### src/rtl/snake_body_queue_if.sv
// Bundle of the snake_body_queue step signals.
// master: the side that issues steps and returns the collision flag.
// slave:  snake_body_queue itself.
interface snake_body_queue_if #(
   parameter int XW = 3,
   parameter int YW = 3,
   parameter int LW = 5
);
   logic                tick_in;
   logic [1:0]          dir;
   logic [XW-1:0]       food_x;
   logic [YW-1:0]       food_y;
   logic                self_hit_now;
   logic                tick;
   logic                eat;
   logic                will_pop;
   logic [XW+YW-1:0]    head_xy;
   logic [XW+YW-1:0]    tail_xy;
   logic [XW-1:0]       next_x;
   logic [YW-1:0]       next_y;
   logic [LW-1:0]       length;
   logic                food_eaten;
   logic                game_over;

   modport master (
      output tick_in, dir, food_x, food_y, self_hit_now,
      input  tick, eat, will_pop, head_xy, tail_xy, next_x, next_y,
             length, food_eaten, game_over
   );

   modport slave (
      input  tick_in, dir, food_x, food_y, self_hit_now,
      output tick, eat, will_pop, head_xy, tail_xy, next_x, next_y,
             length, food_eaten, game_over
   );
endinterface

### src/rtl/snake_body_queue.sv
// snake_body_queue: ring buffer of snake segments plus next-head logic.
// Optional feature: define SNAKE_WRAP_EN to make edge crossings wrap
// around the grid instead of ending the game.
//
// state | meaning
// RUN   | accepting game steps
// DEAD  | wall or self collision seen; waits for reset
module snake_body_queue #(
   parameter int XW      = 3,
   parameter int YW      = 3,
   parameter int GRID_W  = 8,
   parameter int GRID_H  = 6,
   parameter int MAX_LEN = 16,
   parameter int PW      = 4,
   parameter int LW      = 5,
   parameter int START_X = 2,
   parameter int START_Y = 2
) (
   input logic              clk,
   input logic              reset,
   snake_body_queue_if.slave bus
);
   localparam logic [0:0]         ST_RUN   = 1'b0;
   localparam logic [0:0]         ST_DEAD  = 1'b1;
   localparam int                 CW       = XW + YW;
   localparam logic [XW-1:0]      X_MAX    = XW'(GRID_W - 1);
   localparam logic [YW-1:0]      Y_MAX    = YW'(GRID_H - 1);
   localparam logic [CW-1:0]      START_XY = {XW'(START_X), YW'(START_Y)};
   localparam logic [PW-1:0]      PTR_LAST = PW'(MAX_LEN - 1);
   localparam logic [LW-1:0]      LEN_MAX  = LW'(MAX_LEN);
`ifdef SNAKE_WRAP_EN
   localparam logic               WALL_FATAL = 1'b0;
`else
   localparam logic               WALL_FATAL = 1'b1;
`endif

   logic [CW-1:0] seg_q [MAX_LEN];
   logic [CW-1:0] seg_d [MAX_LEN];
   logic [PW-1:0] head_ptr_q, head_ptr_d;
   logic [PW-1:0] tail_ptr_q, tail_ptr_d;
   logic [LW-1:0] length_q, length_d;
   logic [1:0]    cur_dir_q, cur_dir_d;
   logic [CW-1:0] head_xy_q, head_xy_d;
   logic          food_eaten_q, food_eaten_d;
   logic [0:0]    state_q, state_d;

   logic [1:0]    eff_dir;
   logic [XW-1:0] head_x, nx;
   logic [YW-1:0] head_y, ny;
   logic          edge_cross;
   logic          wall_hit;
   logic          food_match;
   logic          eat;
   logic          run_tick;

   function automatic logic [PW-1:0] ptr_inc(input logic [PW-1:0] p);
      return (p == PTR_LAST) ? '0 : p + PW'(1);
   endfunction

   // head copy kept in its own flop so head_xy is a clean register output
   assign head_x = head_xy_q[CW-1:YW];
   assign head_y = head_xy_q[YW-1:0];

   // a straight reversal would fold the snake onto itself, so it is ignored
   always_comb begin
      eff_dir = bus.dir;
      if ((bus.dir == (cur_dir_q ^ 2'b10)) && (length_q > LW'(1)))
         eff_dir = cur_dir_q;
   end

   // next head cell; the wrapped value is always produced, wall_hit decides if it is legal
   always_comb begin
      nx         = head_x;
      ny         = head_y;
      edge_cross = 1'b0;
      case (eff_dir)
         2'd0: begin
            if (head_y == '0) begin edge_cross = 1'b1; ny = Y_MAX; end
            else ny = head_y - YW'(1);
         end
         2'd1: begin
            if (head_x == X_MAX) begin edge_cross = 1'b1; nx = '0; end
            else nx = head_x + XW'(1);
         end
         2'd2: begin
            if (head_y == Y_MAX) begin edge_cross = 1'b1; ny = '0; end
            else ny = head_y + YW'(1);
         end
         default: begin
            if (head_x == '0) begin edge_cross = 1'b1; nx = X_MAX; end
            else nx = head_x - XW'(1);
         end
      endcase
      wall_hit = edge_cross & WALL_FATAL;
   end

   assign food_match = ({nx, ny} == {bus.food_x, bus.food_y});
   assign eat        = food_match && (length_q < LEN_MAX);
   assign run_tick   = bus.tick_in && (state_q == ST_RUN);

   assign bus.tick       = run_tick && !wall_hit;
   assign bus.eat        = eat;
   assign bus.will_pop   = !eat;
   assign bus.next_x     = nx;
   assign bus.next_y     = ny;
   assign bus.head_xy    = head_xy_q;
   assign bus.tail_xy    = seg_q[tail_ptr_q];
   assign bus.length     = length_q;
   assign bus.food_eaten = food_eaten_q;
   assign bus.game_over  = (state_q == ST_DEAD);

   // step update: advance head, grow or pop tail, or die without touching the body
   always_comb begin
      seg_d        = seg_q;
      head_ptr_d   = head_ptr_q;
      tail_ptr_d   = tail_ptr_q;
      length_d     = length_q;
      cur_dir_d    = cur_dir_q;
      head_xy_d    = head_xy_q;
      food_eaten_d = 1'b0;
      state_d      = state_q;
      if (run_tick) begin
         if (wall_hit || bus.self_hit_now) begin
            state_d = ST_DEAD;
         end else begin
            head_ptr_d        = ptr_inc(head_ptr_q);
            seg_d[head_ptr_d] = {nx, ny};
            head_xy_d         = {nx, ny};
            cur_dir_d         = eff_dir;
            food_eaten_d      = food_match;
            if (eat) length_d   = length_q + LW'(1);
            else     tail_ptr_d = ptr_inc(tail_ptr_q);
         end
      end
   end

   // state registers; reset restores a single-segment snake heading right
   always_ff @(posedge clk or posedge reset) begin
      if (reset) begin
         for (int i = 0; i < MAX_LEN; i++) seg_q[i] <= START_XY;
         head_ptr_q   <= '0;
         tail_ptr_q   <= '0;
         length_q     <= LW'(1);
         cur_dir_q    <= 2'd1;
         head_xy_q    <= START_XY;
         food_eaten_q <= 1'b0;
         state_q      <= ST_RUN;
      end else begin
         seg_q        <= seg_d;
         head_ptr_q   <= head_ptr_d;
         tail_ptr_q   <= tail_ptr_d;
         length_q     <= length_d;
         cur_dir_q    <= cur_dir_d;
         head_xy_q    <= head_xy_d;
         food_eaten_q <= food_eaten_d;
         state_q      <= state_d;
      end
   end
endmodule
### src/flat_wrapper.sv
// flat-port wrapper written by rule: the top's interface ports become plain ports
module snake_body_queue_flat 
#(
   parameter int XW      = 3,
   parameter int YW      = 3,
   parameter int GRID_W  = 8,
   parameter int GRID_H  = 6,
   parameter int MAX_LEN = 16,
   parameter int PW      = 4,
   parameter int LW      = 5,
   parameter int START_X = 2,
   parameter int START_Y = 2
)
  (clk, reset, bus_tick_in, bus_dir, bus_food_x, bus_food_y, bus_self_hit_now, bus_tick, bus_eat, bus_will_pop, bus_head_xy, bus_tail_xy, bus_next_x, bus_next_y, bus_length, bus_food_eaten, bus_game_over);
  snake_body_queue_if #(.XW(XW), .YW(YW), .LW(LW)) bus_i ();
  input logic clk;
  input logic reset;
  input wire logic [$bits(bus_i.tick_in)-1:0] bus_tick_in;
  input wire logic [$bits(bus_i.dir)-1:0] bus_dir;
  input wire logic [$bits(bus_i.food_x)-1:0] bus_food_x;
  input wire logic [$bits(bus_i.food_y)-1:0] bus_food_y;
  input wire logic [$bits(bus_i.self_hit_now)-1:0] bus_self_hit_now;
  output wire logic [$bits(bus_i.tick)-1:0] bus_tick;
  output wire logic [$bits(bus_i.eat)-1:0] bus_eat;
  output wire logic [$bits(bus_i.will_pop)-1:0] bus_will_pop;
  output wire logic [$bits(bus_i.head_xy)-1:0] bus_head_xy;
  output wire logic [$bits(bus_i.tail_xy)-1:0] bus_tail_xy;
  output wire logic [$bits(bus_i.next_x)-1:0] bus_next_x;
  output wire logic [$bits(bus_i.next_y)-1:0] bus_next_y;
  output wire logic [$bits(bus_i.length)-1:0] bus_length;
  output wire logic [$bits(bus_i.food_eaten)-1:0] bus_food_eaten;
  output wire logic [$bits(bus_i.game_over)-1:0] bus_game_over;
  assign bus_i.tick_in = bus_tick_in;
  assign bus_i.dir = bus_dir;
  assign bus_i.food_x = bus_food_x;
  assign bus_i.food_y = bus_food_y;
  assign bus_i.self_hit_now = bus_self_hit_now;
  assign bus_tick = bus_i.tick;
  assign bus_eat = bus_i.eat;
  assign bus_will_pop = bus_i.will_pop;
  assign bus_head_xy = bus_i.head_xy;
  assign bus_tail_xy = bus_i.tail_xy;
  assign bus_next_x = bus_i.next_x;
  assign bus_next_y = bus_i.next_y;
  assign bus_length = bus_i.length;
  assign bus_food_eaten = bus_i.food_eaten;
  assign bus_game_over = bus_i.game_over;
  snake_body_queue #(.XW(XW), .YW(YW), .GRID_W(GRID_W), .GRID_H(GRID_H), .MAX_LEN(MAX_LEN), .PW(PW), .LW(LW), .START_X(START_X), .START_Y(START_Y)) u_core (.clk(clk), .reset(reset), .bus(bus_i));
endmodule
### config.mk
export PLATFORM = ihp-sg13g2
export DESIGN_NAME = snake_body_queue_flat
export DESIGN_NICKNAME = d
export VERILOG_FILES = /design/src/rtl/snake_body_queue_if.sv /design/src/rtl/snake_body_queue.sv /design/src/flat_wrapper.sv
export SDC_FILE = /design/constraint.sdc
export NUM_CORES = 1
export LEC_CHECK = 0
export BUFFER_PORTS_ARGS = -buffer_cell sg13g2_buf_2
export CAP_MARGIN = 0
export CORE_UTILIZATION = 65
export CTS_CLUSTER_DIAMETER = 40
export DETAILED_ROUTE_END_ITERATION = 6
export PLACE_DENSITY = 0.88
export REMOVE_ABC_BUFFERS = 1
export SLEW_MARGIN = 25
export SYNTH_ARGS = -nofsm -noshare
export SYNTH_HDL_FRONTEND = slang
export SYNTH_SLANG_ARGS = --single-unit
export TNS_END_PERCENT = 30
### constraint.sdc
create_clock -name clk -period 5.5 [get_ports clk]
set_input_delay 0.275 -clock clk [delete_from_list [all_inputs] [get_ports clk]]
set_output_delay 0.275 -clock clk [all_outputs]
set_load 0.03 [all_outputs]
Word-level counts from Yosys, hierarchy flattened

Cells that the tools add are included.

Mux-type cells: 22
Bitwise logic cells: 6
$add $sub $neg: 7
Reduce and logical (&&, ||, !) cells: 16
$lt $le $gt $ge: 5
Equality and inequality tests: 8

Operators with widths:

| operator                                                       | number |
|---|---|
| bitwise mux 96 bit                                             | 1 |
| binary-select mux 6 bit (select 4 bit)                         | 1 |
| demux 6 bit (select 4 bit)                                     | 1 |
| two-way mux 6 bit                                              | 3 |
| two-way mux 3 bit                                              | 4 |
| one-hot mux 3 bit (2 select lines)                             | 2 |
| >= comparator 5 bit (second input constant)                    | 2 |
| inverter 4 -> 5 bit                                            | 2 |
| adder 4 x 1 -> 4 bit (second input constant)                   | 2 |
| == test 4 bit (second input constant)                          | 2 |
| two-way mux 4 bit                                              | 2 |
| adder 3 x 1 -> 3 bit (second input constant)                   | 2 |
| == test 3 bit (second input constant)                          | 2 |
| == test 6 bit                                                  | 1 |
| zero test 3 bit                                                | 2 |
| two-way mux 1 bit                                              | 6 |
| AND reduction 3 bit                                            | 2 |
| subtractor 3 x 1 -> 3 bit (second input constant)              | 2 |
| adder 5 x 1 -> 5 bit (second input constant)                   | 1 |
| greater-than comparator 5 x 1 -> 1 bit (second input constant) | 1 |
| logical AND 1 bit                                              | 5 |
| < comparator 5 x 1 -> 1 bit (second input constant)            | 1 |
| < comparator 5 bit (second input constant)                     | 1 |
| inverter 1 bit                                                 | 4 |
| 10 further kinds                                               | 12 |

Logic and storage cells: 87
Flip-flop bits (word level): 119
Output and inout bits: 28
Input bits: 12

Logic depth before layout (Yosys ltp)

Gate-level depths: netlist (run 1).

Depth after elaboration: 11
Mapped depth: 11
Gate-level depth less buffers: 8

Least setup slack after synthesis (run 1)

No wires, ideal clock.

Path kind: register to output
From: reg u_core.head_xy_q[0] (netlist: u_core.bus.head_xy[0])
To: out bus_will_pop
Stages on the path, launching flop included: 9
Buffers on the path: 2
Data arrival time: 1.808 ns
Data required time: 5.225 ns
Path slack: 3.417 ns
Cells stage by stage: dfrbpq_1 > buf_1 > buf_1 > nor3_1 > mux4_1 > nor4_2 > xnor2_1 > nor4_2 > inv_1

Longest elaborated chain between the ends: 6
Elaborated cells on any way between the ends: 10
Those cells by class: add/sub: 2; eq/ne: 2; mux: 3; reduce/logical: 3

Ends and longest elaborated chain:

| item                                         | RTL line                                       | source |
|---|---|---|
| start, declared                              | snake_body_queue.sv:43                         | `logic [CW-1:0] head_xy_q, head_xy_d;` |
| start signal, assigned                       | snake_body_queue.sv:154                        | `head_xy_q <= head_xy_d;` |
| adder 3 x 1 -> 3 bit (tied with other cells) | snake_body_queue.sv:87                         | `else ny = head_y + YW'(1);` |
| two-way mux 3 bit, on equally long branches  | snake_body_queue.sv:86, snake_body_queue.sv:78 |  |
| one-hot mux 3 bit (2 select lines) (*)       | snake_body_queue.sv:76                         | `case (eff_dir)` |
| == test 6 bit (*)                            | snake_body_queue.sv:97                         | `assign food_match = ({nx, ny} == {bus.food_x, bus.food_y});` |
| logical AND 1 bit (*)                        | snake_body_queue.sv:98                         | `assign eat = food_match && (length_q < LEN_MAX);` |
| via bus_eat                                  | flat_wrapper.sv:24                             | `output wire logic [$bits(bus_i.eat)-1:0] bus_eat;` |
| zero test 1 bit (*)                          | snake_body_queue.sv:103                        | `assign bus.will_pop = !eat;` |
| end, declared                                | flat_wrapper.sv:25                             | `output wire logic [$bits(bus_i.will_pop)-1:0] bus_will_pop;` |

The timed path passes the listed nets; every way through them passes the cells marked *.

Worst setup path after layout (run 1)

From: reg u_core.length_q[2] (netlist: u_core.bus.length[2])
To: out bus_eat

Longest elaborated chain between the ends: 8
Elaborated cells on any way between the ends: 12
Those cells by class: order compare: 2; eq/ne: 3; mux: 3; reduce/logical: 4

Ends and longest elaborated chain:

| item                                             | RTL line                | source |
|---|---|---|
| start, declared                                  | snake_body_queue.sv:41  | `logic [LW-1:0] length_q, length_d;` |
| start signal, assigned                           | snake_body_queue.sv:152 | `length_q <= length_d;` |
| greater-than comparator 5 x 1 -> 1 bit           | snake_body_queue.sv:67  | `if ((bus.dir == (cur_dir_q ^ 2'b10)) && (length_q > LW'(1)))` |
| logical AND 1 bit                                | snake_body_queue.sv:67  |  |
| two-way mux 2 bit                                | snake_body_queue.sv:67  |  |
| == test 2 bit or zero test 2 bit (tied branches) | snake_body_queue.sv:76  |  |
| OR reduction 2 bit (no source line)              | --                      |  |
| one-hot mux 3 bit (2 select lines)               | snake_body_queue.sv:76  |  |
| == test 6 bit                                    | snake_body_queue.sv:97  |  |
| logical AND 1 bit (*)                            | snake_body_queue.sv:98  |  |
| end, declared                                    | flat_wrapper.sv:24      |  |

Every way passes the cells marked *; elsewhere a longest branch is shown, timed or not.

==> summary.md, run 1 <==
| Metric | Value |
|---|---|
| Run status | complete, but fails checks |
| Failing checks | max-fanout violations |
| Metal2 wire length | 10330 microns |
| Maximum vdd drop | 0.001286 V |
| First-pass DRT Iterations | 4 |
| Static Leakage | 329.7 nW |
| Post-route minimum period | 2623 ps |
| Final setup vio count | 0 |
| Metal3 routed WL | 8460 microns |
| Vias per std cell | 7.055 |
| Largest net degree at the start of global routing | 17 |
| Crit path max-delay cell type | nor4_2 |
| Post-Syn Area | 10880 sq um |
| Crit path DAT | 2350 ps |
| Antenna diodes | 0 |
| Max incr delay on CP | 310 ps |
| DR WL Metal4 | 642 microns |
| Commonest non-fill, non-tap cell in the layout | dfrbpq_1 |
| Overflow after GRT | 0 |
| Sequential area share after synthesis | 0.5359 |
| CP endpoint kind | output pin |
| Routed Antenna Nets | 0 |
| Starting density of the core | 0.6780 |
| Initial antenna violation count | 0 |
| Crit start category | flip-flop |
| Max Fanout on Critical Path | 6 |
| Die width | 164.4 microns |
| Row cnt | 33 |
| IO buf count | 39 |
| CTS sink cnt | 119 |
| Die Span Y | 164.4 microns |
| Clk slew on worst S/H paths | 40 ps |
| Vias in the first global route | 4265 |
| Fillers | 600 |
| Tap Cells | 0 |
| Setup_tns | 0 ps |
| PwrDens | 199.2 nW/um^2 |
| Max-fanout violation count | 1 |
| Gp weighted congestion | 0.5110 |
| WL per Instance | 34.28 microns |
| Root Buffer | buf_4 |
| Hold Path Class | in2reg |
| Yosys reg bits | 119 |
| CTS Buf Count | 49 |
| Crit share post-route | 0.4770 |
| Critical Path RT | 5220 ps |
| Top cell type's share of synthesized area | 0.5359 |
| Crit-path cells | nor4_2, nor2_1, mux4_1, nor4_2, xnor2_1, nor4_2, buf_2 |
| HPWL after DPL | 13840 microns |
| Clock Latency Late Sink | 430 ps |
| CP Class | reg2out |
| Commonest non-fill, non-tap cells in the layout | dfrbpq_1 (119), mux2_1 (93), buf_1 (46) |
| Worst Hold Margin | 61.55 ps |
| Vias | 4000 |
| Share of layout cells above drive strength 1 | 0.1781 |
| Clock skew | 11.80 ps |
| First-pass GRT wire length | 30640 microns |
| Synth top area cells | dfrbpq_1 (54%), mux2_1 (16%), mux4_1 (11%) |
| CTS max path bufs | 3 |
| Post-Syn Area per Cell | 23.60 sq um |
| Post-CTS setup buffer count | 0 |
| H-tree depth | 5 |
| IO Pins | 40 |
| Synth Instances | 461 |
| Resized cells post-CTS | 0 |
| Area leader, netlist | dfrbpq_1 |
| Fmax | 381.2 MHz |
| Final #Nets | 572 |
| Max-cap violations | 0 |
| DRC viols | 0 |
| Worst-Margin Slew | 474.9 ps |
| RSZ-0062 raised after global routing | no |
| Synthesis warning total | 1 |
| Slew headroom | 0.8106 |
| WL final | 19430 microns |
| Final hold vios | 0 |
| DRT iter0 DRCs | 254 |
| Most Frequent Cell on Critical Path | nor4_2 |
| Overall Global Routing Usage | 0.1017 |
| Max-slew violations | 0 |
| Synth unique cells | 31 |
| CTS tree | built |
| Die Area | 27020 sq um |
| Core Region | 16050 sq um |
| Hold buffers post-CTS | 0 |
| P&R area growth vs syn | 11.76% |
sequential cells by signal (all words and copies together) (netlist names):
| name | flops |
|---|---|
| u_core.seg_q | 96 |
| u_core.bus.head_xy | 6 |
| u_core.bus.length | 5 |
| u_core.head_ptr_q | 4 |
| u_core.tail_ptr_q | 4 |
| u_core.cur_dir_q | 2 |
| u_core.bus.food_eaten | 1 |
| u_core.bus.game_over | 1 |
layer usage:
metal / global-route usage / part of all wire / up-vias
Metal1: - / - / 1980
Metal2: 0.2606 / 0.53 / 1914
Metal3: 0.1555 / 0.44 / 106
Metal4: 0.002204 / 0.033 / 0
Metal5: 0 / 0 / -
cell families after synthesis:
| logic type | share of synthesized area |
|---|---|
| and+or+nand+nor | 0.1039 |
| muxes | 0.2672 |
| buffers and inverters | 0.03686 |
| xor gates and xnor gates | 0.03736 |
| DFF | 0.5359 |
| AOI/OAI and AO/OA | 0.01884 |
stage by stage:
| stage | power, W | std cells | utilization | setup WS [ps] | area [sq um] |
|---|---|---|---|---|---|
| 2_1_floorplan | 0.001611 | 424 | - | 2978 | 10570 |
| 3_3_place_gp | 0.001713 | 509 | 0.7013 | 3180 | 11250 |
| 3_5_place_dp | 0.001722 | 509 | 0.7013 | 3044 | 11250 |
| 4_1_cts | 0.002419 | 567 | 0.7577 | 2877 | 12160 |
| 5_1_grt | 0.002500 | 567 | 0.7577 | 2639 | 12160 |
| 6_report | 0.002422 | 567 | 0.7577 | 2877 | 12160 |
power breakdown:
| part | switching, W | internal (W) | total (W) |
|---|---|---|---|
| registers | 0.0000383 | 0.00123 | 0.00127 |
| clock network | 0.000271 | 0.000436 | 0.000707 |
| logic | 0.000220 | 0.000226 | 0.000446 |
| total | 0.000529 | 0.00189 | 0.00242 |
path summary, 6_finish.rpt:
| kind | end | depth (start not counted) | startpoint | slack [ps] |
|---|---|---|---|---|
| worst min-delay path | u_core.bus.game_over | 3 | bus_tick_in | 60 |
| worst max register to register | u_core.bus.length[1] | 9 | u_core.bus.length[2] | 3190 |
| max in group asynchronous | u_core.seg_q[24] | 7 | reset | 4200 |
| worst max-delay path | bus_eat | 7 | u_core.bus.length[2] | 2880 |
| worst min register to register | u_core.bus.game_over | 1 | u_core.bus.game_over | 300 |
| min in group asynchronous | u_core.bus.length[2] | 2 | reset | 120 |
worst max-delay path: cells and delay by family, from the launching register on:
kind	cells	cell delay [ps]
buffers and inverters	1	200
AND/OR/NAND/NOR	4	1130
XOR/XNOR	1	200
flip-flops	1	240
multiplexers	1	170
area by class of cell:
class	instances	area, sq um	area share
Clock buffer	49	856.4	0.07044
Timing Repair Buffer	85	687.7	0.05656
Multi-Input combinational cell	289	4648	0.3823
Sequential cell	119	5830	0.4795
Inverter	16	87.09	0.007163
Clock inverter	9	48.99	0.004029
cells in the mapped netlist, drive strengths merged:
cell	count
a22oi	2
and3	3
or4	2
nand4	2
nand2b	14
a21o	3
a21oi	8
nand2	13
xnor2	19
nor2	32
nor3	9
mux4	32
buf	37
mux2	93
and4	2
o21ai	8
inv	16
and2	4
dfrbpq	119
nor4	9
nor2b	4
or3	2
or2	3
nand3	10
xor2	9
nand3b	6
Power figures use the tool's default switching activity.
==> run 2, diff against run 1 <==
Settings changed: CORE_UTILIZATION 65 to 54, PLACE_DENSITY 0.88 to 0.78.
Clock period 5.5 ns to 2.2 ns, I/O delays scaled along.
==> run 2 against run 1 <==
- first-iteration DRC count rose by 3.9%
- the run still ends with max-fanout violations unresolved
- highest routed layer unchanged
- via count up 1.5%
- setup slack lost 2800 ps
- sequential power up 150%
- critical path depth is 4 higher
- combinational power increased to 2.6 times the previous value
- non-clock buffer count is 26 higher
==> summary.md, run 2 (same netlist as run 1, synthesis figures left out) <==
| Metric | Value |
|---|---|
| First-pass GRT wire length | 31540 microns (+3.0%) |
| Clock Latency Late Sink | 370 ps (-60 ps) |
| HPWL after DPL | 14190 microns (+2.5%) |
| Hold Path Depth | 2 (-1) |
| Starting density of the core | 0.5493 (-0.1286) |
| Max-slew violations | 0 (unchanged) |
| CTS sink cnt | 119 (unchanged) |
| CTS tree | built |
| Failing checks | max-fanout violations |
| Crit path DAT | 2330 ps (-20 ps) |
| Worst Hold Margin | 9.049 ps (-52.50 ps) |
| Clock skew | 13.97 ps (+2.169 ps) |
| Row cnt | 37 (+12%) |
| Crit-path cells | nor4_2, buf_2, o21ai_1, and4_1, o21ai_1, nand3_1, buf_2, or3_1, nor2b_1, buf_1, mux2_1 |
| H-tree depth | 5 (unchanged) |
| Clk slew on worst S/H paths | 20 ps (-20 ps) |
| Routed Antenna Nets | 0 (unchanged) |
| Initial antenna violation count | 0 (unchanged) |
| IO Pins | 40 (unchanged) |
| Post-route setup slack | 102.5 ps (-2774 ps) |
| CTS Buf Count | 49 (unchanged) |
| Worst-Margin Slew | 470.4 ps (-4.425 ps) |
| CTS max path bufs | 3 (unchanged) |
| Critical Path RT | 2430 ps (-2790 ps) |
| Commonest non-fill, non-tap cells in the layout | dfrbpq_1 (119), mux2_1 (93), buf_1 (61) |
| Worst R2R Setup Slack | 100 ps (-3090 ps) |
| WL final | 20150 microns (+3.7%) |
| Final #Nets | 598 (+4.5%) |
| Crit start category | flip-flop |
| Tap Cells | 0 (unchanged) |
| Commonest non-fill, non-tap cell in the layout | dfrbpq_1 |
| Core Region | 19800 sq um (+23%) |
| CP Class | reg2reg |
| WL per Instance | 33.99 microns (-0.84%) |
| Crit path max-delay cell type | dfrbpq_1 |
| Vias | 4058 (+1.5%) |
| Reg2reg path depth | 11 (+2) |
| Vias per std cell | 6.843 (-3.0%) |
| Worst r2r src | u_core.bus.length[4] |
| IO buf count | 39 (unchanged) |
| Vias in the first global route | 4421 (+3.7%) |
| DRT iter0 DRCs | 264 (+3.9%) |
| Most flop-heavy register | u_core.seg_q |
| Maximum vdd drop | 0.002908 V (+130%) |
| Hold Path Class | in2reg |
| Share of layout cells above drive strength 1 | 0.1889 (+0.01074) |
| Final setup vio count | 0 (unchanged) |
| Largest net degree at the start of global routing | 17 (unchanged) |
| Die Area | 31310 sq um (+16%) |
| Overall Global Routing Usage | 0.08875 (-0.01294) |
| Max Fanout on Critical Path | 8 (+2) |
| Area of the multi-input gates | 4659 sq um (+0.23%) |
| Fmax | 476.8 MHz |
| Post-route minimum period | 2098 ps |
| CP endpoint kind | flip-flop |
| Die width | 176.9 microns (+7.6%) |
| Max reg flops | 96 (unchanged) |
| First-pass DRT Iterations | 5 (+1) |
| DRC viols | 0 (unchanged) |
| Setup_tns | 0 ps (unchanged) |
| Overflow after GRT | 0 (unchanged) |
| Dpl ws | 113.5 ps (-2930 ps) |
| FF/Latch Area | 5830 sq um (unchanged) |
| Run status | complete, but fails checks |
| Antenna diodes | 0 (unchanged) |
| End of the worst hold path | u_core.cur_dir_q[1] |
| Max incr delay on CP | 230 ps (-80 ps) |
| FF-to-FF End | u_core.seg_q[86] |
| HP Start | bus_dir[1] |
| PwrDens | 561.4 nW/um^2 (+180%) |
| Crit share post-route | 0.9534 |
| Die Span Y | 176.9 microns (+7.6%) |
| Fillers | 820 (+37%) |
| Max-cap violations | 0 (unchanged) |
| Final Core Density | 0.6602 (-0.09750) |
| Static Leakage | 536.3 nW (+63%) |
| Slew headroom | 0.8124 (+0.001765) |
| Final hold vios | 0 (unchanged) |
| Max-fanout violation count | 1 (unchanged) |
| Root Buffer | buf_8 |
| P&R area growth vs syn | 20.18% |
| Gp weighted congestion | 0.5133 (+0.45%) |
run 2: changes by cell type in the layout (fill, tap and decap cells not counted), sizes merged:
cell         change
dlygate4sd3      +2
buf             +24
run 2: where the power goes:
group	total, W	switching (W)	internal, W
Clock	0.00302	0.000855	0.00216
Combinational	0.00115	0.000560	0.000589
Sequential	0.00317	0.0000883	0.00308
Total	0.00734	0.00150	0.00584
run 2: final cells by class:
cell class | count | area share
repair buffers | 111 | 0.07230
multi-input cells | 289 | 0.3564
clock inverters | 9 | 0.003747
flip-flops and latches | 119 | 0.4459
inverters | 16 | 0.006661
clock buffers | 49 | 0.1150
run 2: worst max path at each step:
stage	start	end	slack [ps]	depth (start not counted)
6_report	u_core.bus.length[4]	u_core.seg_q[86]	100	11
5_1_grt	u_core.bus.length[4]	u_core.seg_q[86]	-50	11
3_5_place_dp	u_core.bus.length[4]	u_core.seg_q[53]	110	9
4_1_cts	u_core.bus.length[4]	bus_next_x[2]	60	6
2_1_floorplan	reset	u_core.bus.food_eaten	-160	1
3_3_place_gp	u_core.bus.length[4]	u_core.seg_q[87]	220	10
run 2: critical path: cells and delay by family, from the launching register on:
family	cells	cell delay, ps
buf+inv	3	510
flops	1	230
mux	1	210
simple gates	5	750
compound gates	2	280
run 2: timing repair:
action                                  4_1_cts  5_1_grt
setup buffers                                 1        6
pin swaps                                     1        4
endpoints found under the setup margin        3       88
resized for setup                             1        2
hold endpoints to repair                      1        0
hold buffers                                  2        0
run 2: metal layers:
metal | vias up | track usage | wire length (microns)
Metal1 | 2036 | - | -
Metal2 | 1956 | 0.2225 | 10740
Metal3 | 66 | 0.1400 | 8941
Metal4 | 0 | 0.001445 | 470
Metal5 | - | 0 | 0
run 2: through the flow:
step                std cells  total power [W]  area (sq um)
floorplan                 424         0.004027         10570
global placement          526         0.004307         11390
CTS                       587         0.007338         12990
detailed placement        526         0.004325         11390
finish                    593         0.007340         13070
global route              593         0.007552         13070
==> run 3, diff against run 2 <==
Settings changed: CORE_UTILIZATION 54 to 45, PLACE_DENSITY 0.78 to 0.66.
==> run 3 against run 2 <==
- critical path type is now reg2out
- non-clock buffer count unchanged
- largest cell class unchanged
- clock power about the same
- utilization decreased by 10 points
- the flow still finishes with violations (max-fanout violations)
- combinational power about the same
- clock skew decreased by 9.0 ps
==> summary.md, run 3 (same netlist as run 1, synthesis figures left out) <==
| Metric | Value |
|---|---|
| Share of layout cells above drive strength 1 | 0.1906 (+0.001686) |
| Max-cap violations | 0 (unchanged) |
| Final setup vio count | 0 (unchanged) |
| Gp weighted congestion | 0.5253 (+2.3%) |
| Starting density of the core | 0.4641 (-0.08525) |
| Worst-Margin Slew | 417.3 ps (-53.16 ps) |
| Dpl ws | 61.27 ps (-52.20 ps) |
| Sequential share of power | 0.432 (about the same) |
| Maximum vdd drop | 0.004065 V (+40%) |
| Max-fanout violation count | 1 (unchanged) |
| Antenna diodes | 0 (unchanged) |
| Hold Path Class | in2reg |
| Vias | 4022 (-0.89%) |
| HPWL after DPL | 14170 microns (-0.13%) |
| Max-slew violations | 0 (unchanged) |
| Vias in the first global route | 4459 (+0.86%) |
| IO Pins | 40 (unchanged) |
| Die Area | 36280 sq um (+16%) |
| Die Span Y | 190.5 microns (+7.7%) |
| Post-route minimum period | 2036 ps (-61.74 ps) |
| Max Fanout on Critical Path | 5 (-3) |
| Core Region | 23440 sq um (+18%) |
| Clock skew | 4.991 ps (-8.978 ps) |
| Final hold vios | 0 (unchanged) |
| Initial antenna violation count | 0 (unchanged) |
| Post-layout total power | 0.007357 W (+0.23%) |
| Failing checks | max-fanout violations |
| Internal power | 0.005842 W (about the same) |
| CTS tree | built |
| Critical Path RT | 2090 ps (-340 ps) |
| Crit path max-delay cell type | dfrbpq_1 |
| Logic gate share of total power | 0.157 (about the same) |
| Crit-path cells | nor4_2, buf_2, nor4_1, nor3_2, xnor2_1, nand4_1, nor4_2, inv_1, buf_2 |
| Crit share post-route | 0.9253 (-0.02807) |
| Most flop-heavy register | u_core.seg_q |
| First-pass GRT wire length | 31810 microns (+0.84%) |
| Crit start category | flip-flop |
| WL final | 20410 microns (+1.3%) |
| Commonest non-fill, non-tap cell in the layout | dfrbpq_1 |
| Fmax | 491.2 MHz (+3.0%) |
| Clock Latency Late Sink | 360 ps (about the same) |
| Clk slew on worst S/H paths | 30 ps (about the same) |
| CP Class | reg2out |
| WL per Instance | 34.42 microns (+1.3%) |
| Slew headroom | 0.8336 (+0.02120) |
| Commonest non-fill, non-tap cells in the layout | dfrbpq_1 (119), mux2_1 (93), buf_1 (61) |
| Final #Nets | 598 (unchanged) |
| CTS max path bufs | 3 (unchanged) |
| IO buf count | 39 (unchanged) |
| RSZ-0062 raised after global routing | yes |
| Largest net degree at the start of global routing | 17 (unchanged) |
| Max incr delay on CP | 220 ps (about the same) |
| CP endpoint kind | output pin |
| Max reg flops | 96 (unchanged) |
| Die width | 190.5 microns (+7.7%) |
| Overflow after GRT | 0 (unchanged) |
| First-pass DRT Iterations | 4 (-1) |
| DRT iter0 DRCs | 195 (-26%) |
| Crit path DAT | 1930 ps (-400 ps) |
| CTS sink cnt | 119 (unchanged) |
| Worst Hold Margin | 66.96 ps (+57.91 ps) |
| Switching part of the total | 0.2058 (+0.0009870) |
| Net Switching | 0.001514 W (+0.71%) |
| Run status | complete, but fails checks |
| P&R area growth vs syn | 20.10% (about the same) |
| Root Buffer | buf_8 |
| DRC viols | 0 (unchanged) |
| H-tree depth | 5 (unchanged) |
| Vias per std cell | 6.782 (-0.89%) |
| Tap Cells | 0 (unchanged) |
| Routed Antenna Nets | 0 (unchanged) |
| Post-route setup slack | 164.2 ps (+61.74 ps) |
| Overall Global Routing Usage | 0.07742 (-0.01133) |
| Final Core Density | 0.5574 (-0.1028) |
| Row cnt | 40 (+8.1%) |
| Clk pwr share | 0.411 (about the same) |
| CTS Buf Count | 49 (unchanged) |
| PwrDens | 563.1 nW/um^2 (+0.30%) |
| Static Leakage | 754.9 nW (+41%) |
## run 3: changes by cell type in the layout (fill, tap and decap cells not counted), sizes merged
cell | previous run | this run
buf | 158 | 157
dlygate4sd3 | 2 | 3
## run 3: critical path: cells and delay by family (launching register included)
family | cells | cell delay [ps]
buf+inv | 3 | 340
xor+xnor | 1 | 160
flops | 1 | 220
simple gates | 5 | 860
## run 3: final cells by class
class / instances / area, sq um
fillers: 1147 / 10380
flip-flops and latches: 119 / 5830
multi-input cells: 289 / 4667
clock buffers: 49 / 1504
repair buffers: 111 / 929.0
inverters: 16 / 87.09
clock inverters: 9 / 48.99
## run 3: final timing paths
path,slack (ps),startpoint,cells after the start,end
setup / recovery,160,u_core.bus.length[3],9,bus_will_pop
hold / removal,70,bus_food_y[1],3,u_core.bus.food_eaten
setup reg to reg,180,u_core.cur_dir_q[0],8,u_core.seg_q[37]
hold reg to reg,300,u_core.bus.game_over,1,u_core.bus.game_over
max in group asynchronous,1450,reset,5,u_core.seg_q[21]
min in group asynchronous,120,reset,2,u_core.seg_q[88]
## run 3: stage by stage
step,setup TNS (ps),cells,area (sq um)
after floorplan,-18680,424,10570
after global placement,0,527,11410
after detailed placement,0,527,11410
after CTS,0,589,13030
after global routing,-19.31,593,13070
final,0,593,13070
## run 3: power groups by stage
stage	Sequential (W)	Combinational, W	Clock (W)
floorplan	0.00327	0.000756	0
global placement	0.00319	0.00113	0
detailed placement	0.00320	0.00114	0
CTS	0.00318	0.00115	0.00304
global route	0.00319	0.00124	0.00316
finish	0.00318	0.00115	0.00303
## run 3: routing by layer
metal	vias to the layer above	wire, microns	track usage	part of all wire
Metal5	-	0	0	0
Metal4	0	338	0.001106	0.017
Metal3	65	9250	0.1263	0.45
Metal2	1918	10820	0.1887	0.53
Metal1	2039	-	-	-
## run 3: timing repair
| action | in CTS | in global routing |
|---|---|---|
| setup buffers | 1 | 4 |
| setup endpoints to repair | 3 | 24 |
| hold buffers | 3 | 0 |
| endpoints found under the hold margin | 2 | 0 |
| resized for setup | 2 | 4 |
| pin swaps | 1 | 7 |
| gates cloned | 0 | 0 |
